===== src/rtl/mux_n_1_stream.sv =====
// mux_n_1_stream: registered N:1 stream multiplexer with per-channel
// valid/ready. A channel is chosen either by an explicit select or by a
// round-robin search starting at rr_q. The chosen word lands in a single
// output register that can be refilled in the same cycle it drains.

module mux_n_1_stream #(
    parameter int WIDTH  = 32,
    parameter int NUM_IN = 4,
    parameter int SELW   = $clog2(NUM_IN)
) (
    input  logic                    clk_i,
    input  logic                    rst_ni,
    input  logic [NUM_IN*WIDTH-1:0] in_data_i,
    input  logic [NUM_IN-1:0]       in_valid_i,
    output logic [NUM_IN-1:0]       in_ready_o,
    input  logic [SELW-1:0]         sel_i,
    input  logic                    mode_i,
    output logic [WIDTH-1:0]        out_data_o,
    output logic [SELW-1:0]         out_sel_o,
    output logic                    out_valid_o,
    input  logic                    out_ready_i
);

    // Channel count and last index at the widths used for comparisons.
    localparam logic [SELW:0]   NUM_IN_L = (SELW+1)'(NUM_IN);
    localparam logic [SELW-1:0] LAST_IDX = SELW'(NUM_IN - 1);

    // Output pipeline register and round-robin pointer.
    logic [WIDTH-1:0]  out_data_q,  out_data_d;
    logic [SELW-1:0]   out_sel_q,   out_sel_d;
    logic              out_valid_q, out_valid_d;
    logic [SELW-1:0]   rr_q,        rr_d;

    // Combinational grant and datapath signals.
    logic              can_load_s;
    logic              grant_vld_s;
    logic [SELW-1:0]   grant_idx_s;
    logic [NUM_IN-1:0] grant_s;
    logic [WIDTH-1:0]  sel_data_s;
    logic              xfer_s;

    // The output slot may accept a word when empty or when it drains this cycle.
    always_comb begin
        can_load_s = 1'b0;
        if (!out_valid_q || out_ready_i) begin
            can_load_s = 1'b1;
        end else begin
            can_load_s = 1'b0;
        end
    end

    // Pick the grantable channel: explicit select or round-robin from rr_q.
    always_comb begin
        logic [SELW:0] cand_v;
        logic          found_v;
        grant_vld_s = 1'b0;
        grant_idx_s = '0;
        cand_v      = '0;
        found_v     = 1'b0;
        if (mode_i == 1'b0) begin
            // Out-of-range selects (non-power-of-2 NUM_IN) never grant.
            if ({1'b0, sel_i} < NUM_IN_L) begin
                if (in_valid_i[sel_i]) begin
                    grant_vld_s = 1'b1;
                    grant_idx_s = sel_i;
                end else begin
                    grant_vld_s = 1'b0;
                end
            end else begin
                grant_vld_s = 1'b0;
            end
        end else begin
            // rr_q < NUM_IN, so one conditional subtraction wraps the candidate.
            for (int i = 0; i < NUM_IN; i++) begin
                cand_v = {1'b0, rr_q} + (SELW+1)'(i);
                if (cand_v >= NUM_IN_L) begin
                    cand_v = cand_v - NUM_IN_L;
                end else begin
                    cand_v = cand_v;
                end
                if (!found_v && in_valid_i[cand_v[SELW-1:0]]) begin
                    found_v     = 1'b1;
                    grant_idx_s = cand_v[SELW-1:0];
                end else begin
                    found_v = found_v;
                end
            end
            grant_vld_s = found_v;
        end
    end

    // Expand the granted index into a one-hot (or all-zero) vector.
    always_comb begin
        grant_s = '0;
        for (int k = 0; k < NUM_IN; k++) begin
            if (grant_vld_s && (grant_idx_s == SELW'(k))) begin
                grant_s[k] = 1'b1;
            end else begin
                grant_s[k] = 1'b0;
            end
        end
    end

    // AND-OR selection of the granted channel's data.
    always_comb begin
        sel_data_s = '0;
        for (int k = 0; k < NUM_IN; k++) begin
            if (grant_s[k]) begin
                sel_data_s = sel_data_s | in_data_i[k*WIDTH +: WIDTH];
            end else begin
                sel_data_s = sel_data_s;
            end
        end
    end

    // Ready goes to the granted channel only, and never while in reset.
    always_comb begin
        in_ready_o = '0;
        if (rst_ni && can_load_s) begin
            in_ready_o = grant_s;
        end else begin
            in_ready_o = '0;
        end
    end

    // A transfer happens when the granted channel is valid and the slot is free.
    always_comb begin
        xfer_s = 1'b0;
        if (grant_vld_s && can_load_s) begin
            xfer_s = 1'b1;
        end else begin
            xfer_s = 1'b0;
        end
    end

    // Next-state for the output register: load wins over drain, else hold.
    always_comb begin
        out_valid_d = out_valid_q;
        out_data_d  = out_data_q;
        out_sel_d   = out_sel_q;
        if (xfer_s) begin
            out_valid_d = 1'b1;
            out_data_d  = sel_data_s;
            out_sel_d   = grant_idx_s;
        end else if (out_valid_q && out_ready_i) begin
            out_valid_d = 1'b0;
        end else begin
            out_valid_d = out_valid_q;
        end
    end

    // Round-robin pointer moves past the winner only on round-robin transfers.
    always_comb begin
        rr_d = rr_q;
        if (xfer_s && mode_i) begin
            if (grant_idx_s == LAST_IDX) begin
                rr_d = '0;
            end else begin
                rr_d = grant_idx_s + SELW'(1);
            end
        end else begin
            rr_d = rr_q;
        end
    end

    // State registers with asynchronous active-low clear.
    always_ff @(posedge clk_i or negedge rst_ni) begin
        if (!rst_ni) begin
            out_valid_q <= 1'b0;
            out_data_q  <= '0;
            out_sel_q   <= '0;
            rr_q        <= '0;
        end else begin
            out_valid_q <= out_valid_d;
            out_data_q  <= out_data_d;
            out_sel_q   <= out_sel_d;
            rr_q        <= rr_d;
        end
    end

    assign out_valid_o = out_valid_q;
    assign out_data_o  = out_data_q;
    assign out_sel_o   = out_sel_q;

    mux_n_1_stream_chk #(
        .WIDTH  (WIDTH),
        .NUM_IN (NUM_IN),
        .SELW   (SELW)
    ) u_chk (
        .clk_i       (clk_i),
        .rst_ni      (rst_ni),
        .in_valid_i  (in_valid_i),
        .in_ready_i  (in_ready_o),
        .out_data_i  (out_data_q),
        .out_sel_i   (out_sel_q),
        .out_valid_i (out_valid_q),
        .out_ready_i (out_ready_i)
    );

endmodule

// Protocol properties of the stream mux; carries no logic of its own.
module mux_n_1_stream_chk #(
    parameter int WIDTH  = 32,
    parameter int NUM_IN = 4,
    parameter int SELW   = $clog2(NUM_IN)
) (
    input logic              clk_i,
    input logic              rst_ni,
    input logic [NUM_IN-1:0] in_valid_i,
    input logic [NUM_IN-1:0] in_ready_i,
    input logic [WIDTH-1:0]  out_data_i,
    input logic [SELW-1:0]   out_sel_i,
    input logic              out_valid_i,
    input logic              out_ready_i
);

    // At most one channel is offered ready at a time.
    a_ready_onehot: assert property (@(posedge clk_i) disable iff (!rst_ni)
        $onehot0(in_ready_i));

    // Ready is only ever offered to a channel that is presenting valid.
    a_ready_needs_valid: assert property (@(posedge clk_i) disable iff (!rst_ni)
        (in_ready_i & ~in_valid_i) == '0);

    // A stalled output blocks every input.
    a_stall_blocks: assert property (@(posedge clk_i) disable iff (!rst_ni)
        (out_valid_i && !out_ready_i) |-> (in_ready_i == '0));

    // A stalled output word stays put until accepted.
    a_stall_holds: assert property (@(posedge clk_i) disable iff (!rst_ni)
        (out_valid_i && !out_ready_i) |=>
            (out_valid_i && $stable(out_data_i) && $stable(out_sel_i)));

endmodule


===== config.mk =====
export PLATFORM = asap7
export DESIGN_NAME = mux_n_1_stream
export DESIGN_NICKNAME = d
export VERILOG_FILES = /design/src/rtl/mux_n_1_stream.sv
export SDC_FILE = /design/constraint.sdc
export NUM_CORES = 1
export LEC_CHECK = 0
export ABC_AREA = 1
export BUFFER_PORTS_ARGS = -buffer_cell BUFx4_ASAP7_75t_R
export CAP_MARGIN = 10
export CORE_ASPECT_RATIO = 2
export CORE_MARGIN = 1
export CORE_UTILIZATION = 50
export CORNER = TC
export DETAILED_ROUTE_END_ITERATION = 7
export GPL_TIMING_DRIVEN = 0
export PLACE_DENSITY = 0.88
export SLEW_MARGIN = 15
export SYNTH_ARGS = -nofsm -noshare
export SYNTH_HDL_FRONTEND = slang
export SYNTH_HIERARCHICAL = 1
export SYNTH_MINIMUM_KEEP_SIZE = 0
export SYNTH_SLANG_ARGS = --single-unit

===== constraint.sdc =====
# times in ps, capacitances in fF
create_clock -name clk_i -period 450 [get_ports clk_i]
set_input_delay 45 -clock clk_i [delete_from_list [all_inputs] [get_ports clk_i]]
set_output_delay 45 -clock clk_i [all_outputs]
set_load 0.5 [all_outputs]

===== asap7_excerpts/config.mk =====
# From asap7/config.mk (excerpt)
# The design's config.mk overrides what is set with ?=.
export DONT_USE_CELLS          = *x1p*_ASAP7* *xp*_ASAP7*
export DONT_USE_CELLS          += SDF* ICG*
export IO_PLACER_H             ?= M4
export IO_PLACER_V             ?= M5
export PLACE_DENSITY ?= 0.60
export MIN_ROUTING_LAYER       ?= M2
export MIN_CLK_ROUTING_LAYER   ?= M4
export MAX_ROUTING_LAYER       ?= M7

===== asap7_excerpts/tech.lef =====
# From asap7/lef/asap7_tech_1x_201209.lef (excerpt)
LAYER M1
  TYPE ROUTING ;
  DIRECTION VERTICAL ;
  PITCH 0.036 ;
  WIDTH 0.018 ;
END M1
LAYER M2
  TYPE ROUTING ;
  DIRECTION HORIZONTAL ;
  WIDTH 0.018 ;
  PITCH 0.045 0.036 ;
END M2
LAYER M3
  TYPE ROUTING ;
  DIRECTION VERTICAL ;
  PITCH 0.036 ;
  WIDTH 0.018 ;
END M3
LAYER M4
  TYPE ROUTING ;
  DIRECTION HORIZONTAL ;
  PITCH 0.048 ;
  WIDTH 0.024 ;
END M4
LAYER M5
  TYPE ROUTING ;
  DIRECTION VERTICAL ;
  PITCH 0.048 ;
  WIDTH 0.024 ;
END M5
LAYER M6
  TYPE ROUTING ;
  DIRECTION HORIZONTAL ;
  PITCH 0.064 ;
  WIDTH 0.032 ;
END M6
LAYER M7
  TYPE ROUTING ;
  DIRECTION VERTICAL ;
  PITCH 0.064 ;
  WIDTH 0.032 ;
  TYPE ROUTING ;
  DIRECTION VERTICAL ;
END M7
# From asap7/lef/asap7sc7p5t_28_R_1x_220121a.lef (excerpt)
SITE asap7sc7p5t
  CLASS CORE ;
  SIZE 0.054 BY 0.270 ;
END asap7sc7p5t

===== asap7_excerpts/setRC.tcl =====
# From asap7/setRC.tcl (excerpt)
# kohm/um and fF/um, for estimates until the routed wires are extracted.
set_layer_rc -layer M2 -resistance 4.62311E-02 -capacitance 1.84542E-01
set_layer_rc -layer M3 -resistance 3.63251E-02 -capacitance 1.53955E-01
set_layer_rc -layer M4 -resistance 2.03083E-02 -capacitance 1.89434E-01
set_layer_rc -layer M5 -resistance 1.93005E-02 -capacitance 1.71593E-01
set_layer_rc -layer M6 -resistance 1.18619E-02 -capacitance 1.76146E-01
set_layer_rc -layer M7 -resistance 1.25311E-02 -capacitance 1.47030E-01
set_wire_rc -signal -resistance 3.23151E-02 -capacitance 1.73323E-01
set_wire_rc -clock -resistance 5.13971E-02 -capacitance 1.44549E-01

===== asap7_excerpts/cells.lib =====
/* An excerpt, not the whole library; the values are those that the flow read. It holds, for a
   selection of cell families, the type with the most total area after synthesis (run 1). It also
   covers part of the worst setup path after layout (run 1). Some of that path's arcs have their
   delay table, in full. Units and nominal conditions, the same in each file, are given once. Other
   cells, attributes and tables are omitted. */
/* asap7/lib/NLDM/asap7sc7p5t_AO_RVT_TT_nldm_211120.lib.gz */
library (asap7sc7p5t_AO_RVT_TT_nldm_211120) {
  delay_model : table_lookup;
  capacitive_load_unit (1,ff);
  leakage_power_unit : "1pW";
  time_unit : "1ps";
  voltage_unit : "1V";
  input_threshold_pct_fall : 50;
  input_threshold_pct_rise : 50;
  nom_temperature : 25;
  nom_voltage : 0.7;
  output_threshold_pct_fall : 50;
  output_threshold_pct_rise : 50;
  slew_lower_threshold_pct_fall : 10;
  slew_lower_threshold_pct_rise : 10;
  slew_upper_threshold_pct_fall : 90;
  slew_upper_threshold_pct_rise : 90;
  operating_conditions (PVT_0P7V_25C) {
    process : 1;
    temperature : 25;
    voltage : 0.7;
  }
  cell (AOI21x1_ASAP7_75t_R) {
    area : 0.11664;
    leakage_power () {
      value : 126.959;
    }
    pin (Y) {
      direction : output;
      function : "(!A1 * !B) + (!A2 * !B)";
      max_capacitance : 23.04;
    }
    pin (A1) {
      direction : input;
      capacitance : 1.11252;
    }
    pin (A2) {
      direction : input;
      capacitance : 0.963289;
    }
    pin (B) {
      direction : input;
      capacitance : 1.13437;
    }
  }
}
/* asap7/lib/NLDM/asap7sc7p5t_INVBUF_RVT_TT_nldm_220122.lib.gz */
library (asap7sc7p5t_INVBUF_RVT_TT_nldm_211120) {
  lu_table_template (delay_template_7x7_x1) {
    variable_1 : input_net_transition;
    variable_2 : total_output_net_capacitance;
  }
  cell (BUFx6f_ASAP7_75t_R) {
    area : 0.1458;
    pin (Y) {
      direction : output;
      function : "A";
      max_capacitance : 184.32;
      timing () {
        related_pin : "A";
        timing_sense : positive_unate;
        timing_type : combinational;
        cell_fall (delay_template_7x7_x1) {
          index_1 ("5, 10, 20, 40, 80, 160, 320");
          index_2 ("2.88, 5.76, 11.52, 23.04, 46.08, 92.16, 184.32");
          values ( \
            "15.8558, 18.1043, 21.8641, 28.5753, 41.4033, 66.7055, 117.228", \
            "17.6858, 19.9362, 23.7036, 30.4251, 43.2495, 68.5685, 119.083", \
            "21.2604, 23.4789, 27.2467, 33.9522, 46.7578, 72.028, 122.543", \
            "27.2737, 29.6023, 33.501, 40.2615, 53.0502, 78.4474, 128.971", \
            "35.5785, 38.1133, 42.1747, 49.1103, 61.9839, 87.2891, 137.748", \
            "46.8189, 49.6562, 54.0969, 61.3466, 74.2953, 99.6163, 150.213", \
            "62.2754, 65.5446, 70.569, 78.3292, 91.6669, 116.761, 167" \
          );
        }
      }
    }
    pin (A) {
      direction : input;
      capacitance : 1.20287;
    }
  }
  cell (INVx1_ASAP7_75t_R) {
    area : 0.04374;
    leakage_power () {
      value : 51.1588;
    }
    pin (Y) {
      direction : output;
      function : "!A";
      max_capacitance : 46.08;
    }
    pin (A) {
      direction : input;
      capacitance : 0.619928;
    }
  }
}
/* asap7/lib/NLDM/asap7sc7p5t_OA_RVT_TT_nldm_211120.lib.gz */
library (asap7sc7p5t_OA_RVT_TT_nldm_211120) {
  lu_table_template (delay_template_7x7_x1) {
    variable_1 : input_net_transition;
    variable_2 : total_output_net_capacitance;
  }
  cell (OAI21x1_ASAP7_75t_R) {
    area : 0.11664;
    pin (Y) {
      direction : output;
      function : "(!A1 * !A2) + (!B)";
      max_capacitance : 46.08;
      timing () {
        related_pin : "A1";
        timing_sense : negative_unate;
        timing_type : combinational;
        cell_rise (delay_template_7x7_x1) {
          index_1 ("5, 10, 20, 40, 80, 160, 320");
          index_2 ("0.72, 1.44, 2.88, 5.76, 11.52, 23.04, 46.08");
          values ( \
            "10.3316, 13.1814, 18.8372, 30.0249, 52.3277, 96.8692, 185.869", \
            "11.8486, 14.727, 20.4185, 31.5702, 53.9106, 98.4307, 187.404", \
            "14.9952, 18.023, 23.7343, 34.8714, 57.1136, 101.681, 190.586", \
            "19.4931, 23.4895, 30.292, 41.7025, 63.7443, 108.134, 197.146", \
            "25.6414, 30.8957, 39.9554, 54.438, 77.4349, 121.961, 210.727", \
            "34.0132, 41.0289, 53.0984, 72.1754, 102.44, 149.52, 238.686", \
            "46.4748, 55.475, 71.1027, 96.6761, 136.315, 198.535, 293.891" \
          );
        }
      }
    }
    pin (A1) {
      direction : input;
      capacitance : 1.1124;
    }
    pin (A2) {
      direction : input;
      capacitance : 0.952497;
    }
    pin (B) {
      direction : input;
      capacitance : 1.25069;
    }
  }
}
/* asap7/lib/NLDM/asap7sc7p5t_SEQ_RVT_TT_nldm_220123.lib */
library (asap7sc7p5t_SEQ_RVT_TT_nldm_220123) {
  lu_table_template (delay_template_7x7) {
    variable_1 : input_net_transition;
    variable_2 : total_output_net_capacitance;
  }
  cell (DFFASRHQNx1_ASAP7_75t_R) {
    area : 0.37908;
    leakage_power () {
      value : 288.555;
    }
    pin (QN) {
      direction : output;
      function : "IQN";
      max_capacitance : 46.08;
      timing () {
        related_pin : "CLK";
        timing_sense : non_unate;
        timing_type : rising_edge;
        cell_fall (delay_template_7x7) {
          index_1 ("5, 10, 20, 40, 80, 160, 320");
          index_2 ("0.72, 1.44, 2.88, 5.76, 11.52, 23.04, 46.08");
          values ( \
            "52.3163, 58.133, 67.2161, 80.6453, 102.26, 141.037, 216.121", \
            "54.0278, 59.8579, 68.9454, 82.3745, 103.994, 142.767, 217.848", \
            "57.3852, 63.2169, 72.3062, 85.7377, 107.359, 146.133, 221.215", \
            "63.0432, 68.8819, 77.9739, 91.4094, 113.046, 151.79, 226.828", \
            "71.2421, 77.1001, 86.1947, 99.6339, 121.274, 160.028, 235.072", \
            "82.509, 88.3227, 97.4044, 110.844, 132.466, 171.227, 246.26", \
            "97.6352, 103.419, 112.47, 125.896, 147.549, 186.348, 261.403" \
          );
        }
      }
    }
    pin (CLK) {
      direction : input;
      capacitance : 0.462899;
    }
    pin (D) {
      direction : input;
      capacitance : 0.561679;
    }
    pin (RESETN) {
      direction : input;
      capacitance : 0.73979;
    }
    pin (SETN) {
      direction : input;
      capacitance : 1.07945;
    }
    ff (IQN,IQNN) {
      clear : "!SETN";
      clocked_on : "CLK";
      next_state : "!D";
      preset : "!RESETN";
    }
  }
}
/* asap7/lib/NLDM/asap7sc7p5t_SIMPLE_RVT_TT_nldm_211120.lib.gz */
library (asap7sc7p5t_SIMPLE_RVT_TT_nldm_211120) {
  cell (NAND2x1_ASAP7_75t_R) {
    area : 0.08748;
    leakage_power () {
      value : 91.2355;
    }
    pin (Y) {
      direction : output;
      function : "(!A) + (!B)";
      max_capacitance : 46.08;
    }
    pin (A) {
      direction : input;
      capacitance : 0.990183;
    }
    pin (B) {
      direction : input;
      capacitance : 0.990331;
    }
  }
  cell (NOR3x1_ASAP7_75t_R) {
    area : 0.16038;
    leakage_power () {
      value : 93.686;
    }
    pin (Y) {
      direction : output;
      function : "(!A * !B * !C)";
      max_capacitance : 46.08;
    }
    pin (A) {
      direction : input;
      capacitance : 1.31584;
    }
    pin (B) {
      direction : input;
      capacitance : 1.27821;
    }
    pin (C) {
      direction : input;
      capacitance : 1.2352;
    }
  }
}

**Word-level counts from Yosys, hierarchy flattened**

Cells that the tools add are included.
W data, S select, Z words.

- Output and inout bits: 39
- Input bits: 138
- Register bits after elaboration: 37
- Word-level logic and storage cells: 92

- Equal/unequal tests: 3
- Reduce and logical (&&, ||, !) cells: 18
- Order comparisons: 9
- Bitwise logic cells: 3
- Multiplexer cells: 47
- $add $sub $neg: 8

Operators with widths:

| cell | count |
|---|---|
| $mux W32 | 4 |
| $or A32 B32 Y32 | 3 |
| $mux W2 | 15 |
| $mux W1 | 22 |
| $lt A2 B3 Y1 const B | 5 |
| $logic_and A1 B1 Y1 | 11 |
| $bmux W1 S2 | 5 |
| $ge A3 B3 Y1 const B | 3 |
| $sub A2 B1 Y2 const B | 4 |
| $add A2 B2 Y3 const B | 2 |
| $eq A2 B2 Y1 const B | 2 |
| $logic_not A1 Y1 | 4 |
| $mux W4 | 1 |
| $add A2 B1 Y3 const B | 1 |
| $ge A2 B3 Y1 const B | 1 |
| $add A2 B1 Y2 const B | 1 |
| $eq A2 B1 Y1 const B | 1 |
| $logic_not A2 Y1 | 1 |
| $reduce_bool A2 Y1 | 1 |
| $logic_or A1 B1 Y1 | 1 |

**Logic depth before layout (Yosys ltp)**

Gate-level depths: netlist (run 1).

- Word-level depth: 29
- Depth in mapped cells: 15
- Mapped depth without buffers: 12

**Least setup slack after synthesis (run 1)**

Ideal clock, no wire load.

- Path type: flip-flop to output port
- Start point: reg rr_q[0]
- End point: out in_ready_o[0]
- Arrival time: 360.7 ps
- Slack: 44.3 ps
- Stages on the path, launching flop included: 13
- Buffers on the path: 4
- Data required time: 405.0 ps
- Cells stage by stage: DFFASRHQNx1 -> BUFx3 -> BUFx3 -> NAND2x1 -> INVx1 -> OAI21x1 -> NAND2x1 -> AOI21x1 -> NAND2x1 -> AOI21x1 -> BUFx3 -> BUFx3 -> AND5x1

- Word-level cells in the longest chain between the ends: 23
- Elaborated cells between the ends (all ways): 50
- Those cells by class: 7 x add/sub; 4 x order compare; 31 x mux; 8 x reduce/logical

Ends and longest elaborated chain:

| item | RTL line | RTL |
|---|---|---|
| start, declared | 32 | `logic [SELW-1:0] rr_q, rr_d;` |
| start signal, assigned | 177 | `rr_q <= rr_d;` |
| $ge A2 B3 Y1 / $sub A2 B1 Y2 (equally long branches) | 76, 77 |  |
| $mux W2 | 76 | `if (cand_v >= NUM_IN_L) begin` |
| $mux W2 | 60 | `if (mode_i == 1'b0) begin` |
| $bmux W1 S2 | 81 | `if (!found_v && in_valid_i[cand_v[SELW-1:0]]) begin` |
| $mux W1 (not written as such) | 81 |  |
| $mux W1 | 81 |  |
| $mux W1 | 60 |  |
| $logic_not A1 Y1 | 81 |  |
| [... 7 more ...] | -- |  |
| $logic_not A1 Y1 | 81 |  |
| $logic_and A1 B1 Y1 | 81 |  |
| $mux W2 | 81 |  |
| $mux W2 | 60 |  |
| $logic_not A2 Y1 | 96 | `if (grant_vld_s && (grant_idx_s == SELW'(k))) begin` |
| $logic_and A1 B1 Y1 (*) | 96 |  |
| $mux W1 (*) | 96 |  |
| $mux W4 (*) | 119 | `if (rst_ni && can_load_s) begin` |
| end, declared | 15 | `output logic [NUM_IN-1:0] in_ready_o,` |

Every way passes the cells marked *; elsewhere a longest branch is shown, timed or not. The select of a mux whose other input is x is not followed.

**Worst setup path after layout (run 1)**

- Start point: reg rr_q[0]
- End point: out in_ready_o[3]

- Word-level cells in the longest chain between the ends: 23
- Elaborated cells between the ends (all ways): 50
- Those cells by class: 7 x add/sub; 4 x order compare; 1 x eq/ne; 31 x mux; 7 x reduce/logical

Ends and longest elaborated chain:

| item | RTL line |
|---|---|
| $ge A2 B3 Y1 / $sub A2 B1 Y2 (equally long branches) | 76, 77 |
| $mux W2 | 76 |
| $mux W2 | 60 |
| $bmux W1 S2 | 81 |
| $mux W1 (not written as such) | 81 |
| $mux W1 | 81 |
| $mux W1 | 60 |
| $logic_not A1 Y1 | 81 |
| [... 7 more ...] | -- |
| $logic_not A1 Y1 | 81 |
| $logic_and A1 B1 Y1 | 81 |
| $mux W2 | 81 |
| $mux W2 | 60 |
| $eq A2 B2 Y1 | 96 |
| $logic_and A1 B1 Y1 (*) | 96 |
| $mux W1 (*) | 96 |
| $mux W4 (*) | 119 |

Marks and branches as above.

**Use of the excerpt's cells after synthesis (run 1)**

Cells by type:

| library cell | count | total area (um^2) |
|---|---|---|
| DFFASRHQNx1 | 37 | 14.026 |
| NOR3x1 | 71 | 11.387 |
| INVx1 | 166 | 7.261 |
| AOI21x1 | 58 | 6.765 |
| NAND2x1 | 22 | 1.925 |
| OAI21x1 | 9 | 1.050 |
| other types (18) | 172 | 18.196 |
| total | 535 | 60.609 |

**Slew, load and delay along the final worst setup path (run 1)**

Loads are pin plus wire capacitance. Wire resistance can move a delay away from a plain table lookup.

- Path type: flip-flop to output port
- Launch clock arrival: 55.9 ps

Arc by arc:

| library cell | timing arc | edges | wire delay to the input (ps) | input transition (ps) | output load (fF) | cell delay (ps) |
|---|---|---|---|---|---|---|
| DFFASRHQNx1 | CLK to QN | rise to fall | 0.0 | 22.6 | 1.65 | 65.2 |
| BUFx6f | A to Y | fall to fall | 0.2 | 29.5 | 10.68 | 28.8 |
| BUFx6f | A to Y | fall to fall | 1.2 | 19.3 | 4.06 | 21.9 |
| BUFx3 | A to Y | fall to fall | 0.2 | 9.5 | 2.23 | 19.3 |
| OAI21x1 | A1 to Y | fall to rise | 0.2 | 10.0 | 1.85 | 16.3 |
| BUFx3 | A to Y | rise to rise | 0.1 | 26.6 | 1.81 | 22.7 |
| AND4x1 | B to Y | rise to rise | 0.2 | 10.3 | 2.04 | 36.1 |
| OAI21x1 | A1 to Y | rise to fall | 0.2 | 26.5 | 3.49 | 20.3 |
| NAND2x2 | B to Y | fall to rise | 0.7 | 28.2 | 3.61 | 20.8 |
| BUFx4f | A to Y | rise to rise | 0.4 | 30.1 | 13.78 | 34.9 |
| AND4x1 | A to Y | rise to rise | 1.5 | 36.6 | 0.66 | 34.1 |
| BUFx4 | A to Y | rise to rise | 0.1 | 15.5 | 0.72 | 24.5 |

- Arrival time: 405.6 ps
- Data required time: 405.0 ps
- Slack: -0.6 ps

==> key figures, run 1 <==
Logic synthesis
  – Post-synthesis xor/xnor area fraction: 0.00529
  – Simple-Gate Fraction of Synth Area: 0.337
  – Yosys warns: 32
  – Synth Register Bits: 37
  – Netlist cell types: 24
  – Synth Cell Area: roughly 61 um^2
  – Syn Inst Count: 535
  – Post-synthesis adder-cell area fraction: 0
  – Syn_area_per_cell: 0.113 um^2
  – Sequential share of the synthesized area: 0.231
  – Compound-cell area share of the yosys netlist: 0.264
  – Combinational family with the most area after synthesis: simple AND/OR/NAND/NOR gates

Finish
  – Final Cell Area: between 80 and 90 um^2
  – Layout Nets: 918
  – Area delta synth->final: 45.4%
  – Final Core Density: 0.741
  – Post-Layout Cell Count: 895
  – ANT cells: 0
  – Proportion of layout cells with a drive suffix above 1: 0.356

Clock network
  – Clk buf depth: 2
  – Skew-Pair Late Insertion Delay: ~56 ps
  – CTS root buf: BUFx4
  – CTS tree: built
  – H-tree depth: 2
  – CTS clock-pin slew for the worst setup and hold paths: ~23 ps
  – Clk sinks: 37
  – CTS buffer count: 5

Place
  – Last weighted congestion value of the routability-driven placer: roughly 0.57
  – PortBufs: 176
  – Placed Cells incl. Taps: 861
  – Post-DP Area: 83.5 um^2
  – Post-DP HPWL: 1400 um

Detailed routing
  – Vias per inst: 5.93
  – Routed len/inst: 1.92 um
  – Total number of vias: 5,306
  – Starting DRT DRC Count: 35
  – 1st-pass router iterations: 4
  – Final ANT Viol Nets: 0
  – DRC: 0
  – Final WL: between 1500 and 2000 um

STA
  – Relative slew margins: 0.640
  – Final Slew Violations: 0
  – Worst Clk Skew: 2.87 ps
  – Setup violators final: 1
  – Tmin final: 451 ps
  – Max Freq: 2220 MHz
  – Ratio of final minimum period to clock period: 1.00
  – Worst slew pin tran: around 120 ps
  – Final worst slack: -0.605 ps
  – RSZ-0062 raised after global routing: yes
  – Final hold viol count: 0

Power
  – Leakage: 63.1 nW
  – Clock power frac: 0.058
  – Combinational Power Share: 0.769
  – Pwr/cell area: ~12,000 nW/um^2
  – Max IR drop VDD: 0.00480 V
  – Power share of the sequential group: 0.173
  – Int Pwr: 0.571 mW
  – Design Power: 1.10 mW
  – Switching Share: 0.480
  – Switching power total: 0.528 mW

Worst setup path
  – Critical Path Source Type: flop
  – CP Max Fanout: 10
  – Worst setup EP type: output pin
  – Req. time, crit path: 405 ps
  – Worst EP arrival: 406 ps
  – Setup CP Type: reg -> out

Global route
  – First-pass GRT wire length: approximately 2600 um
  – Overall Global Routing Usage: 0.122
  – Largest net degree at the start of global routing: 42
  – Vias in the first global route: 5,623
  – GRT overflow: 0

Floorplanning
  – # IOs: 177
  – # rows: 57
  – Core Area: 119 um^2
  – Die ar.: 172 um^2
  – Starting Density: 0.510
  – Die Y: roughly 18 um
  – Die span in x: 9.79 um

Run
  – Max-cap violations: 0

Outcome
  – Failing checks: setup timing
  – Status: finished with violations

Min path
  – Class of the worst hold path: in -> async
[registers in the layout (all words and copies together), names as in the netlist]
signal       cells
out_data_o      32
out_sel_o        2
out_valid_o      1
rr_q             2
[critical path, cell delays in order, from the launching register on]
cell and delay [ps]:
DFFASRHQNx1 65, BUFx6f 29, BUFx6f 22, BUFx3 19
OAI21x1 16, BUFx3 23, AND4x1 36, OAI21x1 20
NAND2x2 21, BUFx4f 35, AND4x1 34, BUFx4 24
[logic make-up (layout without fill, tap and decap cells)]
logic type / Yosys count / count (layout)
buf+inv: 199 / 409
other cells: 1 / 37
compound gates: 124 / 124
simple gates: 172 / 172
xor+xnor: 2 / 2
flops: 37 / 37
[power groups by stage]
stage	Clock (mW)	Sequential (mW)	Combinational, mW
floorplan	0	0.191	0.551
global placement	0	0.193	0.729
detailed placement	0	0.194	0.741
CTS	0.0647	0.190	0.815
global route	0.0675	0.192	0.878
finish	0.0640	0.190	0.845
[cells in the final DEF, fill, tap and decap left out, drive strengths merged]
cell type,n
BUF,239
INV,170
NOR3,71
NOR2,68
AOI21,58
DFFASRHQN,37
TIEHI,37
AOI211,32
NAND2,22
OA21,17
OAI21,9
AO21,6
AND3,3
AND4,2
AND2,2
NAND3,2
OR3,1
XNOR2,1
XOR2,1
AO211,1
OA211,1
AND5,1
[worst paths after layout]
kind | start | end | slack, ps | cells past startpoint
worst max-delay path | rr_q[0]$_DFFE_PN0P_ | in_ready_o[3] | -0.6 | 11
worst min-delay path | rst_ni | out_data_o[18]$_DFFE_PN0P_ | 12 | 2
worst max register to register | rr_q[0]$_DFFE_PN0P_ | out_data_o[18]$_DFFE_PN0P_ | 12 | 13
worst min register to register | out_data_o[19]$_DFFE_PN0P_ | out_data_o[19]$_DFFE_PN0P_ | 69 | 3
max in group asynchronous | rst_ni | out_data_o[25]$_DFFE_PN0P_ | 399 | 2
min in group clk_i | in_data_i[92] | out_data_o[28]$_DFFE_PN0P_ | 15 | 3
[metal layers]
| layer | GRT usage | routed length, um | vias up |
|---|---|---|---|
| M2 | 0.191 | 467 | 2732 |
| M1 | - | - | 2098 |
| M4 | 0.0276 | 124 | 123 |
| M7 | 0 | 0 | - |
| M3 | 0.300 | 966 | 353 |
| M6 | 0 | 0 | 0 |
| M5 | 0.0707 | 161 | 0 |
[synth_stat cells]
cell type / number / area share
OAI21x1: 9 / 0.017
INVx2: 3 / 0.0029
BUFx3: 10 / 0.014
AND2x2: 2 / 0.0029
XNOR2x2: 1 / 0.0026
NOR3x1: 71 / 0.19
AO211x2: 1 / 0.0038
NOR2x1: 68 / 0.098
AOI211x1: 32 / 0.092
AND3x1: 3 / 0.0043
AO21x1: 6 / 0.0087
AND5x1: 1 / 0.0019
XOR2x2: 1 / 0.0026
AND4x1: 2 / 0.0034
INVx1: 166 / 0.12
DFFASRHQNx1: 37 / 0.23
OR3x1: 1 / 0.0014
NAND3x1: 2 / 0.0053
OA211x2: 1 / 0.0019
TIEHIx1: 1 / 0.00072
BUFx2: 20 / 0.024
OA21x2: 17 / 0.029
NAND2x1: 22 / 0.032
AOI21x1: 58 / 0.11
[cell type report]
cell class                 instances  area (um^2)
tap                              114         3.32
inverter                         169         7.58
fill                             623         30.7
clock buffer                       7        0.758
sequential                        37         14.0
tie                               37         1.62
timing repair buffer             204         20.7
buffer                            28         2.62
multi-input combinational        298         37.4
clock inverter                     1       0.0729
[metrics by stage]
step | TNS [ps] | hold WS (ps) | worst slack (ps)
finish | -0.605 | 11.9 | -0.605
global route | -31.4 | 13.7 | -11.9
CTS | -5.25 | 1.89 | -4.02
detailed placement | -69.4 | 65.7 | -22.2
global placement | -44.5 | 67.1 | -14.8
floorplan | 0 | 23.8 | 44.3
[timing repair]
item                                    CTS  global route
pin swaps                                13            18
endpoints found under the hold margin     0             2
gates resized for setup                  22            17
cloned                                    1             0
hold buffers                              0             1
endpoints found under the setup margin    4            21
setup buffers                            20             6
No activity file was read; power rests on OpenSTA's default activity.
==> run 2, diff against run 1 <==
- PLACE_DENSITY: 0.88 -> 0.81
- SYNTH_HIERARCHICAL: 1 -> not set
- SYNTH_MINIMUM_KEEP_SIZE: 0 -> not set
==> key figures, run 2 <==
Detailed routing
  – Total number of vias: 5,207
  – DRC: 0
  – Starting DRT DRC Count: 55
  – Routed len/inst: ~1.8 um
  – 1st-pass router iterations: 2
  – Final ANT Viol Nets: 0
  – Vias per inst: 5.79
  – Final WL: 1620 um

Logic synthesis
  – Synth Cell Area: 60.6 um^2
  – Cell with the most instances after synthesis: INVx1
  – Post-synthesis xor/xnor area fraction: 0.00529
  – Sequential share of the synthesized area: 0.231
  – Simple-Gate Fraction of Synth Area: 0.337
  – Post-synthesis adder-cell area fraction: 0
  – Compound-cell area share of the yosys netlist: 0.264
  – Yosys warns: 1
  – Syn Inst Count: between 500 and 600
  – Yosys top cell area share: 0.231
  – Synth Register Bits: 37
  – Combinational family with the most area after synthesis: simple AND/OR/NAND/NOR gates
  – Netlist cell types: 24
  – Syn_area_per_cell: approximately 0.11 um^2
  – Largest area contributor in the netlist: DFFASRHQNx1
  – Top post-synthesis cells by area: DFFASRHQNx1 (23%), NOR3x1 (19%), INVx1 (12%), AOI21x1 (11%), NOR2x1 (9.8%)
  – Synth Flop Type: DFFASRHQNx1
  – Most frequent cells after synthesis: INVx1 (166), NOR3x1 (71), NOR2x1 (68), AOI21x1 (58), DFFASRHQNx1 (37)
  – Post-synth ARST share: 1.00

Clock network
  – CTS root buf: BUFx4
  – CTS tree: built
  – Skew-Pair Late Insertion Delay: 55 ps
  – CTS clock-pin slew for the worst setup and hold paths: around 23 ps
  – CTS buffer count: 5
  – Clk buf depth: 2
  – Clk sinks: 37
  – H-tree depth: 2

Worst setup path
  – Worst EP arrival: 402 ps
  – Worst setup EP type: output pin
  – CP dominant cell by count: NAND2x1
  – CP Buf/Inv Count: 5
  – CP Cell Sequence: BUFx6f, XOR2x2, OAI21x1, NAND2x1, INVx1, NAND2x1, NAND2x1, AOI21x1, BUFx3, OAI21x1, INVx3, AND3x1, BUFx4f
  – Critical Path Source Type: flop
  – Top delay family on crit path: buffers and inverters
  – CP Max Fanout: 7
  – Setup CP Type: reg -> out
  – Req. time, crit path: 405 ps
  – Peak per-stage delay on the critical path: approximately 63 ps
  – Critical path's slowest cell: DFFASRHQNx1

Finish
  – Largest register FFs: 32
  – Leading cell type in the layout, fill and taps excluded: BUFx4
  – Commonest cells after routing, fill and taps aside: BUFx4 (179), INVx1 (165), NOR3x1 (71)
  – ANT cells: 0
  – Filler Cell Count: 660
  – Layout Nets: ~900
  – Final Core Density: 0.741
  – Area delta synth->final: 45.2%
  – Proportion of layout cells with a drive suffix above 1: 0.350

STA
  – Final Slew Violations: 0
  – Tmin final: 447 ps
  – Relative slew margins: 0.613
  – Max Freq: 2240 MHz
  – Setup violators final: 0
  – RSZ-0062 raised after global routing: yes
  – Worst Clk Skew: 2.21 ps
  – Worst slew pin tran: 124 ps
  – Final hold viol count: 0
  – Ratio of final minimum period to clock period: 0.994
  – Setup TNS: 0 ps

Place
  – Post-DP HPWL: 1340 um
  – Last weighted congestion value of the routability-driven placer: 0.565
  – PortBufs: 176

Power
  – Max IR drop VDD: 0.00383 V
  – Design Power: 1.10 mW
  – Clock power frac: 0.070
  – Combinational Power Share: 0.758
  – Leakage: 62.9 nW
  – Power share of the sequential group: 0.172
  – Switching Share: 0.467
  – Pwr/cell area: 12,500 nW/um^2
  – Switching power total: about 0.51 mW
  – Int Pwr: 0.587 mW

Run
  – Max-cap violations: 0

Floorplanning
  – Die Y: 17.6 um
  – Starting Density: 0.510
  – Die ar.: ~170 um^2
  – Die span in x: 9.79 um
  – # IOs: 177
  – # rows: 57
  – Core Area: 119 um^2

Global route
  – First-pass GRT wire length: 2520 um
  – Largest net degree at the start of global routing: 42
  – GRT overflow: 0
  – Overall Global Routing Usage: 0.116
  – Vias in the first global route: 5,533

Min path
  – Class of the worst hold path: in -> async

Outcome
  – Status: finished clean
==> run 2: per-layer routing <==
metal | GRT usage | wire length [um] | vias to the layer above
M6 | 0 | 0 | 0
M7 | 0 | 0 | -
M3 | 0.269 | 879 | 312
M1 | - | - | 2107
M5 | 0.0675 | 146 | 0
M4 | 0.0292 | 126 | 115
M2 | 0.194 | 468 | 2673
==> run 2: repair_timing <==
item / CTS / global route
cloned: 1 / 0
endpoints found under the setup margin: 4 / 11
resized for setup: 19 / 7
hold buffers: 0 / 1
setup buffers: 17 / 14
pin swaps: 8 / 9
endpoints found under the hold margin: 0 / 4
==> run 2: power groups by stage <==
| stage | sequential [mW] | clock (mW) | combinational [mW] |
|---|---|---|---|
| floorplan | 0.191 | 0 | 0.551 |
| global placement | 0.193 | 0 | 0.729 |
| global route | 0.192 | 0.0799 | 0.870 |
| detailed placement | 0.193 | 0 | 0.739 |
| finish | 0.189 | 0.0773 | 0.834 |
| CTS | 0.189 | 0.0775 | 0.801 |
==> run 2: worst paths after layout <==
path,startpoint,end,slack (ps),cells after the start
min,rst_ni,out_data_o[7]$_DFFE_PN0P_,13,2
max,rr_q[0]$_DFFE_PN0P_,in_ready_o[2],3,13
max reg2reg,rr_q[0]$_DFFE_PN0P_,out_data_o[18]$_DFFE_PN0P_,18,15
max in group asynchronous,rst_ni,out_data_o[17]$_DFFE_PN0P_,396,2
min in group clk_i,in_data_i[68],out_data_o[4]$_DFFE_PN0P_,17,3
min reg2reg,out_data_o[19]$_DFFE_PN0P_,out_data_o[19]$_DFFE_PN0P_,70,3
==> run 2: kinds of logic after synthesis <==
family	Yosys count
compound gates	124
other cells	1
simple gates	172
xor+xnor	2
buf+inv	199
flops	37
==> run 2: cell type report <==
class                   count  area [um^2]  area share
flip-flops and latches     37         14.0       0.159
repair buffers            209         21.0       0.239
multi-input cells         298         37.0       0.420
well taps                 114         3.32      0.0378
plain buffers              27         2.51      0.0285
clock buffers               8         1.06      0.0121
tie cells                  37         1.62      0.0184
inverters                 169         7.48      0.0850
==> run 2: metrics by stage <==
stage	cells	hold WS (ps)	setup slack [ps]	cell area, um^2
after global placement	861	66.7	-13.4	83.5
after detailed placement	861	67.6	-19.3	83.5
final	899	12.7	2.74	88.0
after global routing	899	15.0	-8.22	88.0
after CTS	885	2.81	0.149	86.7
after floorplan	571	23.8	44.3	62.2
